--- src/rtl/regfile_wb_arbiter_if.sv ---
// regfile_wb_arbiter_if: requester/regfile bundle for the writeback arbiter; WB_ARB_BYPASS_EN adds read-port forwarding signals
interface regfile_wb_arbiter_if #(parameter int N_REQ = 3);
  logic [N_REQ-1:0]       req_valid;
  logic [N_REQ-1:0][4:0]  req_rd;
  logic [N_REQ-1:0][31:0] req_data;
  logic [N_REQ-1:0]       req_ready;
  logic                   wr_en;
  logic [4:0]             wr_rd;
  logic [31:0]            wr_data;
  logic [15:0]            stall_cnt;
`ifdef WB_ARB_BYPASS_EN
  logic [4:0]             rs1;
  logic [4:0]             rs2;
  logic [31:0]            rf_rs1_data;
  logic [31:0]            rf_rs2_data;
  logic [31:0]            rs1_data;
  logic [31:0]            rs2_data;
  modport master (output req_valid, req_rd, req_data, rs1, rs2, rf_rs1_data, rf_rs2_data,
                  input req_ready, wr_en, wr_rd, wr_data, stall_cnt, rs1_data, rs2_data);
  modport slave  (input req_valid, req_rd, req_data, rs1, rs2, rf_rs1_data, rf_rs2_data,
                  output req_ready, wr_en, wr_rd, wr_data, stall_cnt, rs1_data, rs2_data);
`else
  modport master (output req_valid, req_rd, req_data,
                  input req_ready, wr_en, wr_rd, wr_data, stall_cnt);
  modport slave  (input req_valid, req_rd, req_data,
                  output req_ready, wr_en, wr_rd, wr_data, stall_cnt);
`endif
endinterface

--- src/rtl/regfile_wb_arbiter.sv ---
// regfile_wb_arbiter: round-robin share of the regfile write port; define WB_ARB_BYPASS_EN for combinational read-port forwarding
module regfile_wb_arbiter #(parameter int N_REQ = 3) (
  input logic clk,
  input logic rst,
  regfile_wb_arbiter_if.slave bus
);
  localparam int PW = $clog2(N_REQ);
  logic [PW-1:0]    r_ptr;
  logic             r_wr_en;
  logic [4:0]       r_wr_rd;
  logic [31:0]      r_wr_data;
  logic [15:0]      r_stall;
  logic [PW-1:0]    w_gidx;
  logic [PW-1:0]    w_next;
  logic             w_found;
  logic             w_lost;
  logic [N_REQ-1:0] w_ready;
  // first valid requester at or after r_ptr, wrapping, wins the port
  always_comb begin
    w_found = 1'b0;
    w_gidx  = '0;
    w_ready = '0;
    for (int k = 0; k < N_REQ; k++) begin
      int j;
      j = int'(r_ptr) + k;
      if (j >= N_REQ) j = j - N_REQ;
      if (!w_found && bus.req_valid[j]) begin
        w_found = 1'b1;
        w_gidx  = PW'(j);
      end
    end
    if (w_found) w_ready[w_gidx] = 1'b1;
  end
  assign w_next = (w_gidx == PW'(N_REQ - 1)) ? '0 : w_gidx + 1'b1;
  assign w_lost = $countones(bus.req_valid) >= 2;
  // register the winning write; x0 targets are accepted but never enabled
  always_ff @(posedge clk or posedge rst) begin
    if (rst) begin
      r_ptr     <= '0;
      r_wr_en   <= 1'b0;
      r_wr_rd   <= '0;
      r_wr_data <= '0;
      r_stall   <= '0;
    end else begin
      r_wr_en <= w_found && (bus.req_rd[w_gidx] != 5'd0);
      if (w_found) begin
        r_wr_rd   <= bus.req_rd[w_gidx];
        r_wr_data <= bus.req_data[w_gidx];
        r_ptr     <= w_next;
      end
      if (w_lost && r_stall != 16'hFFFF) r_stall <= r_stall + 1'b1;
    end
  end
  assign bus.req_ready = w_ready;
  assign bus.wr_en     = r_wr_en;
  assign bus.wr_rd     = r_wr_rd;
  assign bus.wr_data   = r_wr_data;
  assign bus.stall_cnt = r_stall;
`ifdef WB_ARB_BYPASS_EN
  assign bus.rs1_data = (bus.rs1 == 5'd0) ? 32'd0 : (r_wr_en && r_wr_rd == bus.rs1) ? r_wr_data : bus.rf_rs1_data;
  assign bus.rs2_data = (bus.rs2 == 5'd0) ? 32'd0 : (r_wr_en && r_wr_rd == bus.rs2) ? r_wr_data : bus.rf_rs2_data;
`endif
endmodule

--- src/flat_wrapper.sv ---
// flat-port wrapper written by rule: the top's interface ports become plain ports
module regfile_wb_arbiter_flat 
#(parameter int N_REQ = 3)
  (clk, rst, bus_req_valid, bus_req_rd, bus_req_data, bus_req_ready, bus_wr_en, bus_wr_rd, bus_wr_data, bus_stall_cnt);
  regfile_wb_arbiter_if #(.N_REQ(N_REQ)) bus_i ();
  input logic clk;
  input logic rst;
  input wire logic [$bits(bus_i.req_valid)-1:0] bus_req_valid;
  input wire logic [$bits(bus_i.req_rd)-1:0] bus_req_rd;
  input wire logic [$bits(bus_i.req_data)-1:0] bus_req_data;
  output wire logic [$bits(bus_i.req_ready)-1:0] bus_req_ready;
  output wire logic [$bits(bus_i.wr_en)-1:0] bus_wr_en;
  output wire logic [$bits(bus_i.wr_rd)-1:0] bus_wr_rd;
  output wire logic [$bits(bus_i.wr_data)-1:0] bus_wr_data;
  output wire logic [$bits(bus_i.stall_cnt)-1:0] bus_stall_cnt;
  assign bus_i.req_valid = bus_req_valid;
  assign bus_i.req_rd = bus_req_rd;
  assign bus_i.req_data = bus_req_data;
  assign bus_req_ready = bus_i.req_ready;
  assign bus_wr_en = bus_i.wr_en;
  assign bus_wr_rd = bus_i.wr_rd;
  assign bus_wr_data = bus_i.wr_data;
  assign bus_stall_cnt = bus_i.stall_cnt;
  regfile_wb_arbiter #(.N_REQ(N_REQ)) u_core (.clk(clk), .rst(rst), .bus(bus_i));
endmodule
--- config.mk ---
export PLATFORM = asap7
export DESIGN_NAME = regfile_wb_arbiter_flat
export DESIGN_NICKNAME = d
export VERILOG_FILES = /design/src/rtl/regfile_wb_arbiter_if.sv /design/src/rtl/regfile_wb_arbiter.sv /design/src/flat_wrapper.sv
export SDC_FILE = /design/constraint.sdc
export NUM_CORES = 1
export LEC_CHECK = 0
export ABC_AREA = 0
export BUFFER_PORTS_ARGS = -buffer_cell BUFx2_ASAP7_75t_R
export CORE_MARGIN = 0.75
export CORE_UTILIZATION = 51
export CORNER = TC
export CTS_BUF_LIST = BUFx4_ASAP7_75t_R
export DETAILED_ROUTE_END_ITERATION = 8
export GPL_TIMING_DRIVEN = 0
export PLACE_DENSITY_LB_ADDON = 0.08
export SYNTH_ARGS = -nofsm -noshare
export SYNTH_HDL_FRONTEND = slang
export SYNTH_SLANG_ARGS = --single-unit
--- constraint.sdc ---
# times in ps, capacitances in fF
create_clock -name clk -period 320 [get_ports clk]
set_input_delay 16 -clock clk [delete_from_list [all_inputs] [get_ports clk]]
set_output_delay 16 -clock clk [all_outputs]
set_load 5 [all_outputs]
# [Yosys cells after proc, flatten, opt, wreduce, memory -nomap -nowiden]
# Cells that the tools add are included.
[totals] ff_bits=56 out_inout_bits=57 elab_cells=59
[classes] addsub=9 magnitude_cmp=9 n_eq_ne=2 n_mux=26 n_reduce_logical=8
[op_table] cell="$mux W32" n=4
[op_table] cell="$ge A32 B3 Y1 const B" n=3
[op_table] cell="$lt A32 B4 Y1 const B" n=3
[op_table] cell="$bmux W32 S2" n=1
[op_table] cell="$sub A32 B3 Y32 const B" n=2
[op_table] cell="$add A32 B1 Y32" n=1
[op_table] cell="$add A16 B1 Y16 const B" n=1
[op_table] cell="$ne A16 B16 Y1 const B" n=1
[op_table] cell="$bmux W5 S2" n=1
[op_table] cell="$mux W1" n=10
[op_table] cell="$mux W2" n=4
[op_table] cell="$bmux W1 S2" n=3
[op_table] cell="$logic_and A1 B1 Y1" n=5
[op_table] cell="$mux W5" n=1
[op_table] cell="$reduce_bool A5 Y1" n=1
[op_table] cell="$add A2 B1 Y3 const B" n=1
[op_table] cell="$add A2 B2 Y3 const B" n=1
[op_table] cell="$lt A2 B3 Y1 const B" n=1
[op_table] cell="$mux W3" n=1
[op_table] cell="$sub A2 B2 Y3 const B" n=1
[op_table] cell="$add A1 B1 Y2" n=1
[op_table] cell="$add A2 B1 Y2 const B" n=1
[op_table] cell="$demux W1 S2" n=1
[op_table] cell="$eq A2 B2 Y1 const B" n=1
[op_table] cell="3 further kinds" n=4

# [Longest topological paths before layout]
# Gate-level depths: netlist of the first run.
[logic_depth] word_depth=17 ltp_mapped=8 depth_no_buf=7

# [Least setup slack after synthesis of the first run]
# Ideal clock, no wire load.
[synth_path] path_type="register -> register" start="register u_core.r_stall[0], in the netlist u_core.bus.stall_cnt[0]" end="register u_core.r_stall[3], in the netlist u_core.bus.stall_cnt[3]" setup_ps=28.0 arrival_ps=288.6 path_slack_ps=3.4 stages_incl_launch_ff=7 path_buffers=0 synth_period_minus_slack_ps=316.6 cell_sequence="DFFASRHQNx1 > OR4x1 > OR5x1 > OAI21x1 > OR3x1 > OR2x2 > XNOR2x1"
[synth_via] elab_chain_len=2 word_cells_on_any_way=3 classes_between="1 x add/sub; 1 x eq/ne; 1 x reduce/logical"
[synth_lines] item="from (decl)" line="regfile_wb_arbiter.sv:12" rtl="logic [15:0] r_stall;"
[synth_lines] item="from (signal assigned)" line="regfile_wb_arbiter.sv:51" rtl="if (w_lost && r_stall != 16'hFFFF) r_stall <= r_stall + 1'b1;"
[synth_lines] item="branches (longest 2 deep; another with $add A16 B1 Y16)"
# Parallel ways; which one is timed is not known.
# A chain may end at the register's enable or synchronous reset.

# [Worst setup path after layout of the first run]
[layout_path] start="register u_core.r_stall[0], in the netlist u_core.bus.stall_cnt[0]" end="register u_core.r_stall[11], in the netlist u_core.bus.stall_cnt[11]"
# Same word-level chain as after synthesis.

==> flow_summary.json, run 1 <==
{
  "run_status": "complete, no violations",
  "clkPwrFrac_pct": 13.3,
  "cellLeakagePower_nw": 50.88,
  "busiest_layer": "M3",
  "core_um2": 97.10,
  "fmax_mhz": 3206,
  "p_seq_share_pct": 34.6,
  "dp.cells": 692,
  "synthAdderAreaFrac_pct": 0.2553,
  "grtUsagem4_pct": 4.037,
  "cp_max_fo": 4,
  "worstPathCellList": "OR4x1 > OR5x1 > OR3x2 > OR4x1 > XNOR2x1",
  "first_pass_iters": 4,
  "worst-r2r-setup-slack_ps": 8,
  "rows": 36,
  "clkLatencyLatePin_ps": 60,
  "initial_utilization_pct": 52.93,
  "ant_nets": 0,
  "worstReg2RegEnd": "u_core.bus.stall_cnt[11]",
  "htreeDepth": 2,
  "tightest_slew_ps": 128.9,
  "cts_buffer_depth": 2,
  "grtUsageTotal_pct": 11.63,
  "synth_comb_area_leader": "compound AO/OA/AOI/OAI gates",
  "final_cells": 712,
  "drive_gt1_share_pct": 55.63,
  "max_stage_delay_ps": 70,
  "p_switching_mw": 0.2989,
  "cts_buffers": 5,
  "use_m2_pct": 23.04,
  "synthTopCellsByArea": "DFFASRHQNx1 (41%), OA211x2 (16%), AO21x1 (13%), OR2x2 (6.5%), INVx1 (5.4%)",
  "synth_area_leader_cell": "DFFASRHQNx1",
  "syn2layout_area_growth_pct": 37.16,
  "fill_cells": 585,
  "path_buf_inv": 0,
  "initialDrtViolationCount": 100,
  "ys_seq_area_share_pct": 41.30,
  "synth_top_area_share_pct": 41.30,
  "grt_pass1_vias": 4727,
  "whs_endpoint": "u_core.bus.wr_en",
  "min_period_ps": 311.9,
  "fin_nets": 755,
  "io_pins": 173,
  "rsz0062_at_grt": "false",
  "antennaDiodeCount": 0,
  "post-route-util_pct": 72.60,
  "holdPathStages": 4,
  "reg2reg_depth": 5,
  "power.density_nw_per_um2": 10650,
  "m3WireLength_um": 632,
  "pre_cts_ws_ps": -12.11,
  "route.m4.wl_um": 151,
  "io_buffers": 172,
  "synth_simple_gate_area_share_pct": 11.06,
  "die-area_um2": 133.1,
  "cts_root_buf": "BUFx4",
  "die_w_um": 11.54,
  "grt_max_degree": 30,
  "synth-xor-area-share_pct": 3.546,
  "clkSlewWorstSetupHoldPaths_ps": 32,
  "synth_cell_types": 26,
  "clock-skew-final_ps": 3.571,
  "wl_per_cell_um": 1.788,
  "regArea_um2": 21.23,
  "finalHoldViolCount": 0,
  "synth_area_um2": 51.40,
  "m3_usage_pct": 24.61,
  "fin_crit_sh_pct": 97.47,
  "grt_first_pass_wirelength_mm": 2.060,
  "reg2reg_from": "u_core.bus.stall_cnt[0]",
  "fp.dieH_um": 11.54,
  "worstPathArrival_ps": 355,
  "vias_per_cell": 6.518,
  "slew_violations": 0,
  "peakVddDrop_v": 0.005374,
  "p_comb_share_pct": 52.1,
  "layout_setup_ws_ps": 8.092,
  "synth.avg_cell_area_um2": 0.1311,
  "setup_violations": 0,
  "synth_compound_area_share_pct": 33.62,
  "p_int_mw": 0.4519,
  "wl_m2_um": 399,
  "grt_overflow_total": 0,
  "hold_path_class": "input pin to flop",
  "finalWirelength_mm": 1.273,
  "dp_hpwl_mm": 1.022,
  "crit_slowest_cell": "DFFASRHQNx1",
  "ys_ff_latch": 56,
  "vias": 4641,
  "syn_inst": 392,
  "drc": 0,
  "cp_data_required_time_ps": 363,
  "cp_common_cell": "OR4x1",
  "max_cap_viol_count": 0,
  "worstSetupStartpointType": "flop",
  "swShare_pct": 39.81,
  "cp-end-kind": "flop",
  "place_congestion": 0.5782,
  "synth_warnings": 1,
  "crit_family": "simple AND/OR/NAND/NOR gates",
  "crit_type": "flop to flop",
  "clock_sinks": 56,
  "max_slew_margin_pct": 59.71,
  "tritoncts": "done",
  "multiInputGateArea_um2": 24.92,
  "holdCritStartpoint": "bus_req_rd[0]"
}
-- stage by stage --
| stage | total power, mW | hold WS, ps | area, um^2 | setup TNS (ps) |
|---|---|---|---|---|
| finish | 0.7508 | 5.193 | 70.49 | 0 |
| floorplan | 0.5464 | 40.95 | 53.80 | 0 |
| global placement | 0.6415 | 57.18 | 68.44 | -15.63 |
| detailed placement | 0.6467 | 48.85 | 68.77 | -22.03 |
| global route | 0.7759 | 6.743 | 70.49 | 0 |
| CTS | 0.7457 | 6.109 | 70.04 | 0 |
-- state kept, by name (all words and copies together), names as in the netlist --
name	flops
u_core.bus.wr_data	32
u_core.r_ptr	2
u_core.bus.wr_rd	5
u_core.bus.stall_cnt	16
u_core.bus.wr_en	1
-- layout make-up --
cell class / count / share of cell area [%]
Clock buffer: 6 / 0.8687
Buffer: 33 / 3.433
Multi-Input combinational cell: 238 / 35.35
Sequential cell: 56 / 30.11
Inverter: 64 / 3.992
Tie cell: 56 / 3.475
Timing Repair Buffer: 185 / 19.61
Tap cell: 72 / 2.978
Clock inverter: 2 / 0.1861
-- cell usage in the layout, fill, tap and decap left out, types with 8 or more instances in the layout --
master / netlist / final
BUFx2: 33 / 210
AO21x1: 74 / 74
OA211x2: 69 / 69
INVx1: 64 / 63
DFFASRHQNx1: 56 / 56
TIEHIx1: 1 / 56
OR2x2: 38 / 38
OR3x1: 8 / 8
-- power by group through the flow --
| stage | Clock [mW] | Combinational, mW | Sequential (mW) |
|---|---|---|---|
| 2_1_floorplan | 0 | 0.281 | 0.265 |
| 4_1_cts | 0.101 | 0.382 | 0.263 |
| 6_report | 0.0999 | 0.391 | 0.260 |
| 5_1_grt | 0.106 | 0.407 | 0.262 |
| 3_3_place_gp | 0 | 0.374 | 0.268 |
| 3_5_place_dp | 0 | 0.378 | 0.268 |
-- timing repair --
action,4_1_cts,5_1_grt
endpoints found under the hold margin,30,0
hold buffers,6,0
setup buffers,1,5
gates resized for setup,0,1
setup endpoints to repair,2,5
pin swaps,1,0
-- Yosys cell counts (all sizes together) --
| cell | count |
|---|---|
| DFFASRHQN | 56 |
| AO22 | 1 |
| OA31 | 1 |
| AO211 | 2 |
| OR4 | 4 |
| INV | 64 |
| MAJ | 1 |
| OR2 | 38 |
| OR3 | 9 |
| AND3 | 1 |
| NOR2 | 4 |
| OAI22 | 1 |
| AOI21 | 1 |
| OR5 | 3 |
| TIEHI | 1 |
| BUF | 33 |
| XNOR2 | 11 |
| AO21 | 74 |
| OA21 | 5 |
| OAI21 | 7 |
| AND2 | 4 |
| OA211 | 69 |
| AOI211 | 2 |
-- worst register-to-register path, stage delays in order (launching register included) --
cell	delay [ps]
DFFASRHQNx1	70
OR4x1	54
OR5x1	63
OR3x2	47
OR4x1	46
XNOR2x1	14
-- worst max path at each step --
stage               slack [ps]                     from                  endpoint  depth (start not counted)
finish                       8  u_core.bus.stall_cnt[0]  u_core.bus.stall_cnt[11]                          5
CTS                          1  u_core.bus.stall_cnt[0]  u_core.bus.stall_cnt[11]                          5
detailed placement         -12  u_core.bus.stall_cnt[0]   u_core.bus.stall_cnt[3]                          6
floorplan                    3  u_core.bus.stall_cnt[0]   u_core.bus.stall_cnt[3]                          6
global route                 1  u_core.bus.stall_cnt[0]  u_core.bus.stall_cnt[11]                          5
global placement           -10  u_core.bus.stall_cnt[0]   u_core.bus.stall_cnt[3]                          6
-- layer usage --
metal	share of wire [%]	up-vias
M1	-	1775
M2	31	2382
M3	50	364
M4	12	120
M5	7.1	0
M6	0	0
M7	0	-
-- kinds of logic after synthesis --
| logic type | count (synthesis) |
|---|---|
| DFF | 56 |
| AOI/OAI and AO/OA | 163 |
| buffers and inverters | 97 |
| other | 1 |
| adders and majority gates | 1 |
| and+or+nand+nor | 63 |
| xor gates and xnor gates | 11 |
Power figures use the tool's default switching activity.
==> inputs of run 2 (changes only) <==
BUFFER_PORTS_ARGS = unset   (was -buffer_cell BUFx2_ASAP7_75t_R)
CORE_UTILIZATION = 55   (was 51)
DONT_BUFFER_PORTS = 1   (was unset)
PLACE_DENSITY = 0.73   (was unset)
PLACE_DENSITY_LB_ADDON = unset   (was 0.08)
==> run 2 against run 1 <==
  * Clock power shrank 2%
  * Clock skew grew 1.8 ps
  * Clock-buffer cell count shrank 1
==> flow_summary.json, run 2 (synthesized netlist as in run 1, its figures left out) <==
{
  "crit_type": "flop to flop",
  "worst-r2r-setup-slack_ps": 10,
  "worstSetupStartpointType": "flop",
  "reg2reg_from": "u_core.r_ptr[1]",
  "cp_max_fo": 10,
  "final_cells": 557,
  "max_slew_margin_pct": 60.96,
  "run_status": "complete, no violations",
  "cp-end-kind": "flop",
  "tightest_slew_ps": 124.9,
  "m3WireLength_um": 566,
  "worstPathCellList": "INVx1 > OR3x1 > AO21x1 > BUFx2 > BUFx2 > OR2x2 > OA211x2 > AO21x1",
  "finalHoldViolCount": 0,
  "fin_tns_setup_ps": 0,
  "vias": 4067,
  "grt_pass1_vias": 3896,
  "fin_nets": 602,
  "finalPower_mw": 0.6833,
  "tritoncts": "done",
  "worstPathArrival_ps": 369,
  "die-area_um2": 124.7,
  "max_cap_viol_count": 0,
  "grt_first_pass_wirelength_mm": 1.804,
  "wl_per_cell_um": 2.160,
  "dp.cells": 518,
  "min_period_ps": 310.1,
  "wl_m2_um": 356,
  "worstReg2RegEnd": "u_core.bus.wr_data[7]",
  "cp_data_required_time_ps": 379,
  "cts_buffers": 5,
  "vias_per_cell": 7.302,
  "fmax_mhz": 3225,
  "dp_hpwl_um": 935.8,
  "initialDrtViolationCount": 108,
  "setup_violations": 0,
  "io_pins": 173,
  "initial_utilization_pct": 56.58,
  "slew_violations": 0,
  "clock_sinks": 56,
  "cts_buffer_depth": 2,
  "cts_root_buf": "BUFx4",
  "fin_crit_sh_pct": 96.90,
  "drc": 0,
  "grt_max_degree": 29,
  "clock-skew-final_ps": 5.390,
  "rows": 35,
  "finalWirelength_mm": 1.203,
  "syn2layout_area_growth_pct": 15.26,
  "drive_gt1_share_pct": 41.89,
  "clkLatencyLatePin_ps": 61,
  "fp.dieH_um": 11.17,
  "hold_path_class": "input pin to flop",
  "largest_register_ffs": 32,
  "power.density_nw_per_um2": 11530,
  "htreeDepth": 2,
  "antennaDiodeCount": 0,
  "route.m4.wl_um": 186,
  "crit_slowest_cell": "DFFASRHQNx1",
  "core_um2": 90.83,
  "die_w_um": 11.17,
  "worstSetupStartpoint": "u_core.r_ptr[1]",
  "max_stage_delay_ps": 72,
  "holdWs_ps": 0.9713,
  "rsz0062_at_grt": "false",
  "grt_overflow_total": 0,
  "fill_cells": 506,
  "cellLeakagePower_nw": 40.15,
  "mostFrequentLayoutCell": "AO21x1",
  "reg2reg_depth": 8,
  "cp-endpoint": "u_core.bus.wr_data[7]",
  "first_pass_iters": 4,
  "post-route-util_pct": 65.22,
  "place_congestion": 0.5839,
  "peakVddDrop_v": 0.004781,
  "ant_nets": 0,
  "final_cell_mix": "AO21x1 (74), OA211x2 (69), INVx1 (63), BUFx2 (60)",
  "grtUsageTotal_pct": 11.48,
  "clkSlewWorstSetupHoldPaths_ps": 31,
  "io_buffers": 0
}
-- run 2: cell count changes in the layout (fill, tap and decap cells not counted), sizes merged --
cell and delta:
BUF -154, INV +1
-- run 2: worst min path at each step --
stage / to / from / cells past startpoint / slack (ps)
final: u_core.bus.wr_data[19] / bus_req_data[19] / 3 / 1
after floorplan: u_core.bus.wr_rd[0] / bus_req_rd[10] / 3 / 41
after global routing: u_core.bus.wr_data[15] / bus_req_data[15] / 3 / 0.3
after global placement: u_core.bus.wr_rd[0] / bus_req_rd[10] / 3 / 42
after CTS: u_core.bus.wr_en / bus_req_rd[4] / 3 / 0.9
after detailed placement: u_core.bus.wr_data[1] / rst / 1 / 30
-- run 2: cell type report --
cell class | instances | area, um^2 | share of cell area [%]
Multi-Input combinational cell | 238 | 24.93 | 42.09
Sequential cell | 56 | 21.23 | 35.84
Inverter | 64 | 2.814 | 4.750
Timing Repair Buffer | 32 | 2.639 | 4.455
Tie cell | 56 | 2.449 | 4.135
Buffer | 33 | 2.406 | 4.061
Tap cell | 70 | 2.041 | 3.446
Clock buffer | 5 | 0.5103 | 0.8614
Clock inverter | 3 | 0.2187 | 0.3692
-- run 2: per-layer routing --
layer / vias up / track usage [%] / share of wire, %
M3: 393 / 23.60 / 47
M2: 2088 / 23.16 / 30
M6: 0 / 0 / 0
M1: 1468 / - / -
M7: - / 0 / 0
M5: 0 / 4.659 / 7.7
M4: 118 / 4.909 / 15
-- run 2: timing repair --
action                                  CTS  global route
pin swaps                                 1             0
setup buffers                             3             1
hold buffers                             20             7
gates resized for setup                   0             1
endpoints found under the setup margin    2             4
hold endpoints to repair                 45             7
-- run 2: per-stage QoR --
| stage | cell area, um^2 | setup WS, ps |
|---|---|---|
| after detailed placement | 56.18 | -12.20 |
| after global placement | 55.84 | -8.704 |
| final | 59.24 | 9.930 |
| after floorplan | 53.80 | 3.405 |
| after global routing | 59.24 | 2.375 |
| after CTS | 58.63 | 2.531 |
-- run 2: where the power goes --
group          total, mW  switching, mW  leakage, nW  internal, mW
logic              0.326          0.197         29.4         0.129
registers          0.259         0.0222         9.92         0.237
clock network     0.0984         0.0661        0.827        0.0323
-- run 2: worst max-delay path, delay by kind of cell, from the launching register on --
kind | cells | cell delay [ps]
compound gates | 3 | 86
simple gates | 2 | 58
flops | 1 | 72
buf+inv | 3 | 89
==> inputs of run 3 (changes only) <==
BUFFER_PORTS_ARGS = -buffer_cell BUFx2_ASAP7_75t_R   (was unset)
CORE_ASPECT_RATIO = 0.75   (was unset)
CORE_UTILIZATION = 51   (was 55)
DONT_BUFFER_PORTS = unset   (was 1)
PLACE_DENSITY = 0.84   (was 0.73)
SETUP_SLACK_MARGIN = 2.0   (was unset)
==> run 3 against run 2 <==
  * Worst hold slack better by 3.2 ps
  * Critical path depth down 2
  * Design area up 19%
  * First-iteration DRC count up 12%
  * Power up 11%
  * Clock skew down 0.48 ps
  * Cell count up 27%
  * Global-route usage up 0.77 points
  * Via count up 16%
  * Sequential share of layout area down 5.8 points
  * Register-to-register slack about the same
==> flow_summary.json, run 3 (synthesized netlist as in run 1, its figures left out) <==
{
  "tritoncts": "done",
  "cp-end-kind": "flop",
  "final_cells": 706,
  "peakVddDrop_v": 0.002782,
  "cts_root_buf": "BUFx4",
  "max_slew_margin_pct": 82.15,
  "die-area_um2": 133.4,
  "p_switching_mw": 0.3091,
  "hold_path_class": "input pin to asynchronous set/reset pin",
  "final_cell_mix": "BUFx2 (211), AO21x1 (74), OA211x2 (69), INVx1 (62)",
  "finalWirelength_mm": 1.340,
  "finalHoldViolCount": 0,
  "grt_first_pass_wirelength_mm": 2.059,
  "clock-skew-final_ps": 4.908,
  "fin_nets": 759,
  "cts_buffer_depth": 2,
  "finalPower_mw": 0.7612,
  "worstSetupStartpointType": "flop",
  "antennaDiodeCount": 0,
  "core_um2": 96.72,
  "grtUsageTotal_pct": 12.25,
  "wl_per_cell_um": 1.898,
  "max_stage_delay_ps": 71,
  "cp_max_fo": 7,
  "drc": 0,
  "die_w_um": 13.09,
  "fin_tns_setup_ps": 0,
  "place_congestion": 0.5975,
  "grt_pass1_vias": 4657,
  "cp_data_required_time_ps": 366,
  "rsz0062_at_grt": "false",
  "first_pass_iters": 4,
  "dp_hpwl_mm": 1.089,
  "worstPathArrival_ps": 355,
  "grt_max_degree": 32,
  "drive_gt1_share_pct": 56.06,
  "rows": 31,
  "run_status": "complete, no violations",
  "worstPathCellList": "OR4x1 > OR5x1 > OAI21x1 > OR3x1 > OR2x2 > XNOR2x1",
  "vias_per_cell": 6.695,
  "p_int_mw": 0.4520,
  "grt_overflow_total": 0,
  "syn2layout_area_growth_pct": 37.70,
  "io_buffers": 172,
  "min_period_ps": 309.0,
  "crit_type": "flop to flop",
  "clkLatencyLatePin_ps": 62,
  "mostFrequentLayoutCell": "BUFx2",
  "largest_register_ffs": 32,
  "initialDrtViolationCount": 121,
  "vias": 4727,
  "fmax_mhz": 3236,
  "io_pins": 173,
  "cellLeakagePower_nw": 51.75,
  "swShare_pct": 40.61,
  "htreeDepth": 2,
  "crit_slowest_cell": "DFFASRHQNx1",
  "fp.dieH_um": 10.19,
  "dp.cells": 683,
  "slew_violations": 0,
  "power.density_nw_per_um2": 10760,
  "crit_family": "simple AND/OR/NAND/NOR gates",
  "cts_buffers": 5,
  "post-route-util_pct": 73.17,
  "setup_violations": 0,
  "clock_sinks": 56,
  "p_comb_share_pct": 52.2,
  "max_cap_viol_count": 0,
  "ant_nets": 0,
  "path_buf_inv": 0,
  "clkSlewWorstSetupHoldPaths_ps": 32,
  "fin_crit_sh_pct": 96.57,
  "tightest_slew_ps": 57.14,
  "initial_utilization_pct": 53.14,
  "clkPwrFrac_pct": 13.6,
  "p_seq_share_pct": 34.1
}
run 3: cell types whose count changed in the layout (fill, tap and decap cells not counted), sizes merged:
cell,before,now
BUF,70,227
run 3: metal layers:
layer | global-route usage [%] | vias up | wire length, um
M1 | - | 1785 | -
M2 | 24.43 | 2448 | 416
M3 | 25.64 | 389 | 650
M4 | 5.716 | 105 | 195
M5 | 4.179 | 0 | 78
M6 | 0 | 0 | 0
M7 | 0 | - | 0
run 3: worst paths after layout:
| kind | cells past startpoint | slack [ps] | start | to |
|---|---|---|---|---|
| max in group asynchronous | 6 | 259 | rst | u_core.bus.wr_rd[0] |
| min reg2reg | 1 | 56 | u_core.bus.wr_rd[3] | u_core.bus.wr_rd[3] |
| max reg2reg | 6 | 11 | u_core.bus.stall_cnt[2] | u_core.bus.stall_cnt[3] |
| min in group clk | 4 | 5 | bus_req_rd[0] | u_core.bus.wr_en |
| min | 5 | 4 | rst | u_core.bus.stall_cnt[9] |
| max | 6 | 11 | u_core.bus.stall_cnt[2] | u_core.bus.stall_cnt[3] |
run 3: worst reg2reg max path, stage by stage (launching register included):
cell	delay (ps)
DFFASRHQNx1	71
OR4x1	43
OR5x1	63
OAI21x1	40
OR3x1	33
OR2x2	24
XNOR2x1	21
run 3: through the flow:
step,hold WS (ps),instance area [um^2],setup slack [ps]
final,4.176,70.77,10.98
after global routing,3.027,70.77,2.714
after CTS,3.356,70.41,1.237
after detailed placement,20.09,68.74,-14.52
after global placement,56.58,68.15,-6.217
after floorplan,40.95,53.80,3.405
run 3: area by class of cell:
class,instances,area (um^2)
fill,512,25.95
multi-input combinational,238,24.92
sequential,56,21.23
timing repair buffer,189,14.33
inverter,64,2.829
tie,56,2.449
buffer,33,2.420
tap,62,1.808
clock buffer,5,0.5103
clock inverter,3,0.2770
run 3: timing repair:
item                                   in CTS  in global routing
setup endpoints to repair                   5                  4
resized for setup                           1                  1
endpoints found under the hold margin      36                  0
cloned                                      0                  0
hold buffers                                7                  0
pin swaps                                   1                  3
setup buffers                               4                  4
run 3: power by group through the flow:
| stage | Clock (mW) | Sequential (mW) | Combinational, mW |
|---|---|---|---|
| 3_3_place_gp | 0 | 0.268 | 0.374 |
| 5_1_grt | 0.110 | 0.262 | 0.414 |
| 2_1_floorplan | 0 | 0.265 | 0.281 |
| 3_5_place_dp | 0 | 0.269 | 0.381 |
| 4_1_cts | 0.104 | 0.259 | 0.395 |
| 6_report | 0.104 | 0.260 | 0.398 |
